--- src/rtl/apb_timeout_guard.sv ---
// APB pass-through stage that completes a stuck slave access with an error after TimeoutCycles access cycles.
// Optional statistics ports (timeout count, last timeout address) are built when APB_TIMEOUT_STATS_EN is defined.
module apb_timeout_guard #(
    parameter int unsigned TimeoutCycles = 16,
    parameter logic [31:0] ErrData       = 32'hDEAD_BEEF
) (
    input  logic        apb_clk,
    input  logic        apb_rst,
    input  logic [31:0] up_req_paddr_i,
    input  logic [2:0]  up_req_pprot_i,
    input  logic        up_req_penable_i,
    input  logic        up_req_pwrite_i,
    input  logic [31:0] up_req_pwdata_i,
    input  logic [3:0]  up_req_pstrb_i,
    input  logic        up_sel_i,
    output logic        up_resp_pready_o,
    output logic [31:0] up_resp_prdata_o,
    output logic        up_resp_pslverr_o,
    output logic [31:0] dn_req_paddr_o,
    output logic [2:0]  dn_req_pprot_o,
    output logic        dn_req_penable_o,
    output logic        dn_req_pwrite_o,
    output logic [31:0] dn_req_pwdata_o,
    output logic [3:0]  dn_req_pstrb_o,
    output logic        dn_sel_o,
    input  logic        dn_resp_pready_i,
    input  logic [31:0] dn_resp_prdata_i,
    input  logic        dn_resp_pslverr_i,
`ifdef APB_TIMEOUT_STATS_EN
    output logic [15:0] timeout_count_o,
    output logic [31:0] timeout_addr_o,
`endif
    output logic        irq_timeout_o
);

    localparam bit          GuardEn  = (TimeoutCycles != 0);
    localparam logic [15:0] CntLimit = 16'(TimeoutCycles - 1);

    typedef enum logic [1:0] {PASS, ERR, DRAIN, REPLAY} state_e;

    state_e      state_q, state_d;
    logic [15:0] cnt_q, cnt_d;
    logic [31:0] req_paddr_q, req_paddr_d;
    logic [2:0]  req_pprot_q, req_pprot_d;
    logic        req_pwrite_q, req_pwrite_d;
    logic [31:0] req_pwdata_q, req_pwdata_d;
    logic [3:0]  req_pstrb_q, req_pstrb_d;
    logic        access;

    assign access = up_sel_i & up_req_penable_i;

    always_ff @(posedge apb_clk) begin
        if (apb_rst) begin
            state_q      <= PASS;
            cnt_q        <= '0;
            req_paddr_q  <= '0;
            req_pprot_q  <= '0;
            req_pwrite_q <= 1'b0;
            req_pwdata_q <= '0;
            req_pstrb_q  <= '0;
        end else begin
            state_q      <= state_d;
            cnt_q        <= cnt_d;
            req_paddr_q  <= req_paddr_d;
            req_pprot_q  <= req_pprot_d;
            req_pwrite_q <= req_pwrite_d;
            req_pwdata_q <= req_pwdata_d;
            req_pstrb_q  <= req_pstrb_d;
        end
    end

    always_comb begin
        state_d           = state_q;
        cnt_d             = '0;
        req_paddr_d       = req_paddr_q;
        req_pprot_d       = req_pprot_q;
        req_pwrite_d      = req_pwrite_q;
        req_pwdata_d      = req_pwdata_q;
        req_pstrb_d       = req_pstrb_q;
        irq_timeout_o     = 1'b0;
        dn_sel_o          = up_sel_i;
        dn_req_paddr_o    = up_req_paddr_i;
        dn_req_pprot_o    = up_req_pprot_i;
        dn_req_penable_o  = up_req_penable_i;
        dn_req_pwrite_o   = up_req_pwrite_i;
        dn_req_pwdata_o   = up_req_pwdata_i;
        dn_req_pstrb_o    = up_req_pstrb_i;
        up_resp_pready_o  = dn_resp_pready_i;
        up_resp_prdata_o  = dn_resp_prdata_i;
        up_resp_pslverr_o = dn_resp_pslverr_i;

        case (state_q)
            PASS: begin
                // cnt==0 marks the first access cycle of a transfer
                if (access && cnt_q == '0) begin
                    req_paddr_d  = up_req_paddr_i;
                    req_pprot_d  = up_req_pprot_i;
                    req_pwrite_d = up_req_pwrite_i;
                    req_pwdata_d = up_req_pwdata_i;
                    req_pstrb_d  = up_req_pstrb_i;
                end
                if (access && !dn_resp_pready_i) begin
                    if (GuardEn && cnt_q == CntLimit) begin
                        state_d = ERR;
                    end else begin
                        cnt_d = cnt_q + 16'd1;
                    end
                end
            end
            ERR: begin
                irq_timeout_o     = 1'b1;
                up_resp_pready_o  = 1'b1;
                up_resp_pslverr_o = 1'b1;
                up_resp_prdata_o  = ErrData;
                state_d           = dn_resp_pready_i ? PASS : DRAIN;
            end
            DRAIN: begin
                up_resp_pready_o  = 1'b0;
                up_resp_pslverr_o = 1'b0;
                up_resp_prdata_o  = '0;
                if (dn_resp_pready_i) begin
                    state_d = up_sel_i ? REPLAY : PASS;
                end
            end
            REPLAY: begin
                dn_sel_o          = 1'b1;
                dn_req_penable_o  = 1'b0;
                up_resp_pready_o  = 1'b0;
                up_resp_pslverr_o = 1'b0;
                up_resp_prdata_o  = '0;
                state_d           = PASS;
            end
            default: state_d = PASS;
        endcase

        // The stuck slave access is held from the captured request until it finally completes
        if (state_q == ERR || state_q == DRAIN) begin
            dn_sel_o         = 1'b1;
            dn_req_paddr_o   = req_paddr_q;
            dn_req_pprot_o   = req_pprot_q;
            dn_req_penable_o = 1'b1;
            dn_req_pwrite_o  = req_pwrite_q;
            dn_req_pwdata_o  = req_pwdata_q;
            dn_req_pstrb_o   = req_pstrb_q;
        end

        if (apb_rst) begin
            dn_sel_o          = 1'b0;
            dn_req_penable_o  = 1'b0;
            up_resp_pready_o  = 1'b0;
            up_resp_prdata_o  = '0;
            up_resp_pslverr_o = 1'b0;
            irq_timeout_o     = 1'b0;
        end
    end

`ifdef APB_TIMEOUT_STATS_EN
    logic [15:0] stat_cnt_q, stat_cnt_d;
    logic [31:0] stat_addr_q, stat_addr_d;

    always_comb begin
        stat_cnt_d  = stat_cnt_q;
        stat_addr_d = stat_addr_q;
        if (state_q == ERR) begin
            stat_addr_d = req_paddr_q;
            if (stat_cnt_q != 16'hFFFF) begin
                stat_cnt_d = stat_cnt_q + 16'd1;
            end
        end
    end

    always_ff @(posedge apb_clk) begin
        if (apb_rst) begin
            stat_cnt_q  <= '0;
            stat_addr_q <= '0;
        end else begin
            stat_cnt_q  <= stat_cnt_d;
            stat_addr_q <= stat_addr_d;
        end
    end

    assign timeout_count_o = stat_cnt_q;
    assign timeout_addr_o  = stat_addr_q;
`endif

endmodule
--- config.mk ---
export PLATFORM = ihp-sg13g2
export DESIGN_NAME = apb_timeout_guard
export DESIGN_NICKNAME = d
export VERILOG_FILES = /design/src/rtl/apb_timeout_guard.sv
export SDC_FILE = /design/constraint.sdc
export NUM_CORES = 1
export LEC_CHECK = 0
export BUFFER_PORTS_ARGS = -buffer_cell sg13g2_buf_2
export CAP_MARGIN = 20
export CORE_AREA = 18 18 168 171
export DETAILED_ROUTE_END_ITERATION = 16
export DIE_AREA = 0 0 186 189
export PLACE_DENSITY_LB_ADDON = 0.08
export SKIP_CTS_REPAIR_TIMING = 1
export SKIP_LAST_GASP = 1
export SLEW_MARGIN = 5
export SYNTH_ARGS = -nofsm -noshare
export SYNTH_HDL_FRONTEND = slang
export SYNTH_SLANG_ARGS = --single-unit
--- constraint.sdc ---
create_clock -name apb_clk -period 1.2 [get_ports apb_clk]
set_input_delay 0 -clock apb_clk [delete_from_list [all_inputs] [get_ports apb_clk]]
set_output_delay 0 -clock apb_clk [all_outputs]
set_load 0.02 [all_outputs]
==> impl_metrics.csv, run 1 <==
group,metric,value,unit
grt,first_global_vias,5027,
worst_setup_path,path_depth,7,
detailed_routing,firstDrtPassIters,4,
clock_tree,clkSinkCount,90,
timing,skew,0.00525,ns
worst_setup_path,critPathLaunchType,"flop",
pwr,power.density,511,nW/um2
worst_setup_path,cp_slowest_cell,"dfrbpq_2",
floorplan,dieArea,35200,um2
final_layout,layout-drive-gt1-share,28.9,%
worst_setup_path,path_cells,"buf_8 > xnor2_1 > buf_4 > buf_16 > buf_8 > mux2_1 > buf_8",
flow_run,maxCapViolCount,0,
clock_tree,cts_inserted_buffers,17,
clock_tree,clock_latency,0.30,ns
timing,layout_setup_ws,-0.0646,ns
placement,dpl-instance-area,13100,um2
worst_setup_path,path_max_fanout,8,
synth,syn_area_per_cell,18.9,um2
grt,antenna_found_initial,0,
floorplan,row_count,40,
final_layout,n_fill_cell,951,
clock_tree,clock-root-buffer,"buf_8",
detailed_routing,finalWirelength,25.1,mm
timing,setup_viol,102,
synth,synth-seq-area-share,42.6,%
synth,synth_top_area_share,42.6,%
timing,fmax,0.791,GHz
worst_setup_path,reg2reg_depth,8,
synth,synthCells,546,
grt,grt-ovfl-total,0,
final_layout,syn2layout_area_growth,59.3,%
final_layout,nets,1120,
floorplan,chipWidth,186,um
worst_setup_path,cpLargestDelayFamily,"buffers and inverters",
timing,fin_hold_ws,0.0356,ns
timing,finalHoldViolations,0,
clock_tree,cts_tree,"done",
pwr,leakage,560,nW
synth,netlist_area,10300,um2
final_layout,antenna_cells,0,
worst_setup_path,max_stage_delay,0.20,ns
grt,grt_use_metal3,12.3,%
pwr,vdd_drop_max,0.00627,V
hold_path,hp-class,"input port to flop",
worst_setup_path,worstPathRequired,1.20,ns
status,status,"complete, but fails checks",
floorplan,start_util,45.7,%
detailed_routing,drc,0,
placement,portBuffers,218,
timing,slew_viol_final,0,
final_layout,finalInstanceArea,16500,um2
floorplan,core,22600,um2
detailed_routing,drtIter0Drc,207,
detailed_routing,ant_nets,0,
timing,min_period_over_period,105,%
worst_setup_path,crit_buf_inv,5,
clock_tree,max-clock-path-buffers,2,
floorplan,tap-cell-count,0,
clock_tree,htreeDepth,4,
final_layout,final_core_util,72.8,%
timing,fin_tns_setup,-2.66,ns
placement,routabilityCongestion,0.525,
synth,ys.flop_type,"dfrbpq_1",
grt,grt_use_total,8.35,%
synth,ys_ff_latch,90,
clock_tree,cts.clk_slew.worst_paths,0.03,ns
hold_path,min_path_cells,4,
detailed_routing,num_vias,5098,
timing,worstMarginPinSlew,0.248,ns
worst_setup_path,arrival,1.26,ns
grt,grt_pass1_wl,34.0,mm
worst_setup_path,crit_path_frequent_cell,"buf_8",
grt,grt_max_degree,17,
worst_setup_path,end_kind,"output port",
synth,ys_warn_count,1,
floorplan,fp.dieH,189,um
synth,synth_cell_types,28,
grt,globalRoute.busiestLayer,"Metal2",
status,violations,"fanout limit, setup timing",
timing,drv_fanout,1,
detailed_routing,post_drt_wl_per_cell,24.7,um
synth,yosysTopAreaCell,"dfrbpq_1",
detailed_routing,vias_per_cell,5.03,
timing,rsz0062_at_grt,"yes",
synth,ys_top_cells_by_area,"dfrbpq_1 (43%), mux2_1 (25%), nor2b_1 (13%), a21o_1 (3.2%), buf_16 (3.1%)",
placement,dp_slack,-0.124,ns
timing,fin_crit,1.26,ns
grt,use_metal4,0,%
timing,slew-limit-headroom,90.1,%
worst_setup_path,worst-setup-path-type,"flop to output port",
grt,grt_use_metal2,22.0,%
placement,dp_hpwl,18.3,mm
floorplan,pin_count,219,
## Yosys cell counts, types with 5 or more instances
library cell  count
nor2b_1         147
mux2_1          144
dfrbpq_1         90
a21o_1           26
buf_1            22
nor2_1           17
buf_2            13
xnor2_1          12
and2_1            8
buf_16            7
nand3_1           7
inv_1             6
nor3_1            6
buf_4             5
nand4_1           5
nor4_1            5
## registers in the layout, summed over array words and instances, names as in the netlist
register      cells
req_pprot_q       3
req_pstrb_q       4
cnt_q            16
state_q           2
req_pwrite_q      1
req_pwdata_q     32
req_paddr_q      32
## kinds of logic after synthesis
logic type | after synthesis | share of synthesized area (%)
flip-flops | 90 | 42.6
AO/OA/AOI/OAI | 31 | 3.63
multiplexers | 144 | 25.3
other | 1 | 0.0702
AND/OR/NAND/NOR | 208 | 18.7
buffers and inverters | 56 | 7.45
XOR/XNOR | 16 | 2.25
## path summary, 6_finish.rpt
path,startpoint,end,slack (ns)
setup / recovery,state_q[0],dn_req_paddr_o[15],-0.06
hold / removal,up_req_penable_i,cnt_q[0],0.04
setup reg to reg,cnt_q[15],req_pwdata_q[5],-0.01
hold reg to reg,cnt_q[15],cnt_q[15],0.34
## cell type report
cell class	count	area [um2]	share of cell area, %
clock buffer	17	749	4.55
clock inverter	6	32.7	0.198
inverter	6	32.7	0.198
multi-input combinational	399	5170	31.4
sequential	90	4410	26.8
tie	90	653	3.96
timing repair buffer	406	5420	32.9
## metrics by stage
step	instances	total power, mW
2_1_floorplan	635	4.86
3_3_place_gp	897	5.19
3_5_place_dp	897	5.20
4_1_cts	920	8.17
5_1_grt	1014	8.68
6_report	1014	8.43
## tightest hold or removal path, cell delays in order
cell,delay [ns]
buf_2,0.07
nand4_1,0.05
buf_1,0.12
nor2_1,0.05
## power breakdown
part | switching, mW | internal, mW
clock | 0.934 | 2.01
sequential | 0.0408 | 4.21
combinational | 0.471 | 0.760
## layer usage
layer	part of all wire [%]	up-vias	routed length [um]
Metal1	-	2753	-
Metal2	62	2281	15500
Metal3	36	64	9080
Metal4	1.9	0	470
Metal5	0	-	0
## cells in the final DEF (no fill, tap or decap), drive strengths merged
master	count
buf	348
a21o	26
o21ai	2
nand2b	1
xor2	4
inv	12
and4	1
nor2	18
nor4	9
and2	8
nand4	5
dfrbpq	90
xnor2	12
nand3b	1
nor2b	147
nand2	4
nand3	7
a21oi	3
tiehi	90
dlygate4sd3	75
mux2	144
nor3	7
No activity file was read; power rests on OpenSTA's default activity.
==> run 2: changes to the inputs <==
- CORE_AREA: 18 18 168 171 -> 18 18 176 163
- CTS_CLUSTER_SIZE: not set -> 5
- DIE_AREA: 0 0 186 189 -> 0 0 194 181
==> run 2 against run 1 <==
  * The run still ends with fanout limit, setup timing unresolved
  * Core utilization down 1.8 points
  * Via count shrank 0.67%
  * Die area decreased by 0.11%
  * Maximum frequency about the same
  * Largest cell class is now multi-input gates
  * Largest power group unchanged
==> impl_metrics.csv, run 2 (synthesized netlist as in run 1, its figures left out) <==
group,metric,value,unit
clock_tree,clock-root-buffer,"buf_8",
pwr,switching_power,1.42,mW
timing,layout_setup_ws,-0.0659,ns
placement,dp_hpwl,18.6,mm
floorplan,fp.dieH,181,um
timing,fin_tns_setup,-0.931,ns
clock_tree,clkSinkCount,90,
timing,min_period_over_period,105,%
floorplan,core,22600,um2
final_layout,final_common_cell,"buf_2",
timing,slew_viol_final,0,
hold_path,hp-class,"input port to flop",
pwr,leakage,566,nW
detailed_routing,post_drt_wl_per_cell,24.2,um
worst_setup_path,path_max_fanout,8,
worst_setup_path,max_stage_delay,0.20,ns
timing,worstMarginPinSlew,0.291,ns
timing,fmax,0.790,GHz
worst_setup_path,path_cells,"xnor2_1 > buf_2 > buf_8 > buf_8 > buf_16 > buf_1 > mux2_1 > buf_8",
worst_setup_path,critPathLaunchType,"flop",
final_layout,seq_area,4410,um2
final_layout,syn2layout_area_growth,55.1,%
grt,grt-ovfl-total,0,
pwr,vdd_drop_max,0.0161,V
final_layout,multi_input_area,5170,um2
floorplan,start_util,45.7,%
detailed_routing,num_vias,5064,
timing,fin_crit,1.27,ns
final_layout,n_fill_cell,1005,
timing,slew-limit-headroom,88.4,%
grt,first_global_vias,5096,
pwr,clkPwrFrac,35.1,%
grt,antenna_found_initial,0,
floorplan,pin_count,219,
hold_path,min_path_cells,3,
hold_path,min_from,"apb_rst",
worst_setup_path,r2r-end,"req_pwdata_q[5]",
detailed_routing,wl_metal3,9.79,mm
clock_tree,htreeDepth,4,
worst_setup_path,cpLargestDelayFamily,"buffers and inverters",
worst_setup_path,startpoint,"state_q[1]",
pwr,power.density,520,nW/um2
pwr,p_sw_share,17.0,%
detailed_routing,wl_metal2,14.2,mm
floorplan,dieArea,35100,um2
detailed_routing,drc,0,
worst_setup_path,worstPathRequired,1.20,ns
worst_setup_path,arrival,1.27,ns
grt,grt_pass1_wl,34.6,mm
worst_setup_path,end_kind,"output port",
worst_setup_path,reg2reg_slack,-0.01,ns
grt,grt_use_total,8.48,%
timing,skew,0.00493,ns
final_layout,antenna_cells,0,
placement,dp_slack,-0.0437,ns
worst_setup_path,worst-setup-path-type,"flop to output port",
floorplan,chipWidth,194,um
worst_setup_path,crit_path_frequent_cell,"buf_8",
floorplan,row_count,38,
floorplan,tap-cell-count,0,
detailed_routing,finalWirelength,24.5,mm
detailed_routing,ant_nets,0,
final_layout,layout-drive-gt1-share,28.6,%
pwr,p_int,6.92,mW
worst_setup_path,cp_slowest_cell,"dfrbpq_2",
detailed_routing,wl_metal4,479,um
timing,rsz0062_at_grt,"yes",
clock_tree,clock_latency,0.30,ns
worst_setup_path,reg2reg_depth,6,
status,status,"complete, but fails checks",
pwr,fin_total_pwr,8.34,mW
placement,routabilityCongestion,0.541,
final_layout,finalInstanceArea,16000,um2
placement,portBuffers,218,
grt,grt_max_degree,17,
timing,finalHoldViolations,0,
placement,dpl-instance-area,13200,um2
final_layout,reg_top3,"req_paddr_q x32, req_pwdata_q x32, cnt_q x16",
detailed_routing,drtIter0Drc,201,
timing,setup_viol,44,
clock_tree,cts_inserted_buffers,17,
clock_tree,max-clock-path-buffers,2,
final_layout,final_cell_mix,"buf_2 (220), nor2b_1 (147), mux2_1 (144), tiehi (90), dfrbpq_1 (88)",
clock_tree,cts_tree,"done",
final_layout,nets,1120,
worst_setup_path,reg2reg_from,"cnt_q[2]",
timing,drv_fanout,1,
pwr,pwr-share-seq,51.0,%
status,violations,"fanout limit, setup timing",
clock_tree,cts.clk_slew.worst_paths,0.03,ns
flow_run,maxCapViolCount,0,
detailed_routing,vias_per_cell,4.99,
pwr,p_comb_share,13.8,%
worst_setup_path,crit_buf_inv,6,
detailed_routing,firstDrtPassIters,4,
hold_path,hold_end,"req_pwdata_q[21]",
-- run 2: changes by cell type in the layout (fill, tap and decap cells not counted) --
cell      previous run  this run
buf_16              32        29
dfrbpq_1            87        88
dfrbpq_2             3         2
buf_2              196       220
buf_4                4         2
buf_8               50        29
buf_1               66        68
-- run 2: per-stage QoR --
stage | hold WS [ns] | instances | util (%)
floorplan | 0.0955 | 635 | -
global placement | 0.194 | 890 | 58.1
detailed placement | 0.192 | 892 | 58.2
CTS | -0.127 | 915 | 61.6
global route | 0.0513 | 1014 | 70.9
finish | 0.0393 | 1014 | 70.9
-- run 2: how the worst max path moves through the flow --
| stage | to | cells after the start |
|---|---|---|
| 3_3_place_gp | req_pwdata_q[9] | 6 |
| 5_1_grt | dn_req_paddr_o[27] | 7 |
| 6_report | dn_req_paddr_o[21] | 8 |
| 2_1_floorplan | req_pwdata_q[10] | 6 |
| 4_1_cts | dn_req_pwdata_o[5] | 6 |
| 3_5_place_dp | dn_req_pwdata_o[7] | 6 |
-- run 2: per-layer routing --
layer | track usage, % | up-vias | share of wire, %
Metal1 | - | 2750 | -
Metal2 | 21.7 | 2232 | 58
Metal3 | 13.0 | 82 | 40
Metal4 | 0 | 0 | 2.0
Metal5 | 0 | - | 0
-- run 2: tightest hold or removal path, delay by kind of cell --
family / cells / cell delay, ns
buffers and inverters: 1 / 0.13
and+or+nand+nor: 1 / 0.06
muxes: 1 / 0.11
-- run 2: final cells by class --
| class | count | area share, % |
|---|---|---|
| multi-input cells | 399 | 32.2 |
| repair buffers | 406 | 31.1 |
| flip-flops and latches | 90 | 27.5 |
| clock buffers | 17 | 4.67 |
| tie cells | 90 | 4.07 |
| clock inverters | 6 | 0.204 |
| inverters | 6 | 0.204 |
-- run 2: power groups by stage --
stage          clock (mW)  sequential, mW  combinational, mW
2_1_floorplan           0            4.27              0.594
3_3_place_gp            0            4.29              0.900
3_5_place_dp            0            4.29              0.916
4_1_cts              2.99            4.26              0.921
5_1_grt              3.11            4.26               1.23
6_report             2.93            4.25               1.15
==> run 3: changes to the inputs <==
==> constraint.sdc (replaced) <==
create_clock -name apb_clk -period 1.2 [get_ports apb_clk]
set_input_delay 0.12 -clock apb_clk [delete_from_list [all_inputs] [get_ports apb_clk]]
set_output_delay 0.12 -clock apb_clk [all_outputs]
set_load 0.02 [all_outputs]
==> run 3 against run 2 <==
  * The run still ends with fanout limit, setup timing unresolved
  * Cell count decreased by 6.3%
  * Register-to-register slack about the same
  * Clock skew about the same
  * Sequential cell count unchanged
  * Global-route usage decreased by 0.27 points
  * Power decreased by 0.30%
  * Critical endpoint is now up_resp_prdata_o[3]
==> impl_metrics.csv, run 3 (synthesized netlist as in run 1, its figures left out) <==
group,metric,value,unit
grt,grt_use_total,8.21,%
placement,dp_hpwl,18.4,mm
clock_tree,max-clock-path-buffers,2,
clock_tree,clock-root-buffer,"buf_8",
flow_run,maxCapViolCount,0,
grt,first_global_vias,5017,
timing,min_period_over_period,113,%
timing,fin_hold_ws,0.0163,ns
floorplan,fp.dieH,181,um
final_layout,nets,1056,
timing,drv_fanout,1,
grt,globalRoute.busiestLayer,"Metal2",
floorplan,pin_count,219,
timing,rsz0062_at_grt,"yes",
placement,routabilityCongestion,0.546,
final_layout,final_core_util,70.0,%
final_layout,layout-drive-gt1-share,32.3,%
grt,antenna_found_initial,0,
detailed_routing,vias_per_cell,4.98,
placement,dpl-instance-area,13200,um2
timing,skew,0.00466,ns
clock_tree,cts_tree,"done",
placement,portBuffers,218,
pwr,leakage,583,nW
grt,grt-ovfl-total,0,
grt,grt_pass1_wl,33.4,mm
worst_setup_path,arrival,1.24,ns
status,status,"complete, but fails checks",
detailed_routing,finalWirelength,23.3,mm
timing,slew-limit-headroom,92.4,%
pwr,power.density,525,nW/um2
grt,use_metal4,0.0616,%
grt,grt_max_degree,17,
floorplan,tap-cell-count,0,
final_layout,seq_area,4420,um2
detailed_routing,drc,0,
detailed_routing,ant_nets,0,
worst_setup_path,path_cells,"buf_2 > buf_8 > nor3_2 > buf_8 > buf_2 > a21o_1 > buf_2",
timing,setup_viol,150,
final_layout,antenna_cells,0,
grt,grt_use_metal2,21.1,%
final_layout,final_cell_mix,"buf_2 (179), nor2b_1 (147), mux2_1 (144), tiehi (90), dfrbpq_1 (85)",
clock_tree,cts.clk_slew.worst_paths,0.03,ns
floorplan,start_util,45.7,%
pwr,fin_total_pwr,8.31,mW
timing,slew_viol_final,0,
final_layout,reg_top3,"req_paddr_q x32, req_pwdata_q x32, cnt_q x16",
worst_setup_path,path_max_fanout,8,
pwr,vdd_drop_max,0.0556,V
worst_setup_path,cp_slowest_cell,"dfrbpq_2",
floorplan,dieArea,35100,um2
final_layout,syn2layout_area_growth,53.1,%
clock_tree,clock_latency,0.30,ns
final_layout,n_fill_cell,1026,
timing,finalHoldViolations,0,
hold_path,hp-class,"input port to flop",
floorplan,chipWidth,194,um
status,violations,"fanout limit, setup timing",
worst_setup_path,crit_path_frequent_cell,"buf_2",
worst_setup_path,critPathLaunchType,"flop",
placement,dp_cells,901,
final_layout,multi_input_area,5190,um2
detailed_routing,post_drt_wl_per_cell,24.5,um
detailed_routing,firstDrtPassIters,4,
final_layout,layoutNonFillerInstCount,950,
timing,fmax,0.736,GHz
detailed_routing,num_vias,4728,
worst_setup_path,worst-setup-path-type,"flop to output port",
grt,grt_use_metal3,12.5,%
worst_setup_path,end_kind,"output port",
floorplan,core,22600,um2
clock_tree,cts_inserted_buffers,17,
timing,fin_tns_setup,-8.69,ns
placement,dp_slack,-0.114,ns
final_layout,final_common_cell,"buf_2",
floorplan,row_count,38,
worst_setup_path,worstPathRequired,1.08,ns
clock_tree,clkSinkCount,90,
timing,worstMarginPinSlew,0.191,ns
timing,layout_setup_ws,-0.158,ns
detailed_routing,drtIter0Drc,242,
worst_setup_path,max_stage_delay,0.19,ns
timing,fin_crit,1.36,ns
clock_tree,htreeDepth,4,
final_layout,finalInstanceArea,15800,um2
## run 3: changes by cell type in the layout (fill, tap and decap cells not counted)
cell	change
nor4_2	+2
dfrbpq_2	+3
nor4_1	-2
dlygate4sd3_1	-75
dfrbpq_1	-3
buf_4	+1
buf_8	+46
buf_2	-41
buf_16	+6
buf_1	-1
## run 3: layer usage
metal,vias to the layer above,wire [um]
Metal5,-,0
Metal4,0,433
Metal3,57,9210
Metal2,2043,13700
Metal1,2628,-
## run 3: cell type report
type	count	share of cell area [%]
Sequential cell	90	27.9
Clock buffer	17	4.73
Inverter	6	0.206
Timing Repair Buffer	342	30.1
Clock inverter	6	0.206
Multi-Input combinational cell	399	32.8
Tie cell	90	4.12
## run 3: critical path: cells and delay by family, from the launching register on
family / cells / cell delay [ns]
flip-flops: 1 / 0.19
buffers and inverters: 5 / 0.50
AND/OR/NAND/NOR: 1 / 0.12
AO/OA/AOI/OAI: 1 / 0.13
## run 3: worst paths after layout
check | endpoint | slack [ns] | depth (start not counted) | startpoint
hold reg to reg | cnt_q[15] | 0.34 | 2 | cnt_q[15]
setup / recovery | up_resp_prdata_o[3] | -0.16 | 7 | state_q[1]
setup reg to reg | req_pwdata_q[6] | -0.02 | 7 | cnt_q[13]
hold / removal | state_q[0] | 0.02 | 3 | dn_resp_pready_i
## run 3: power by group
group | internal, mW | switching, mW
logic | 0.679 | 0.448
registers | 4.21 | 0.0434
clock network | 2.01 | 0.919
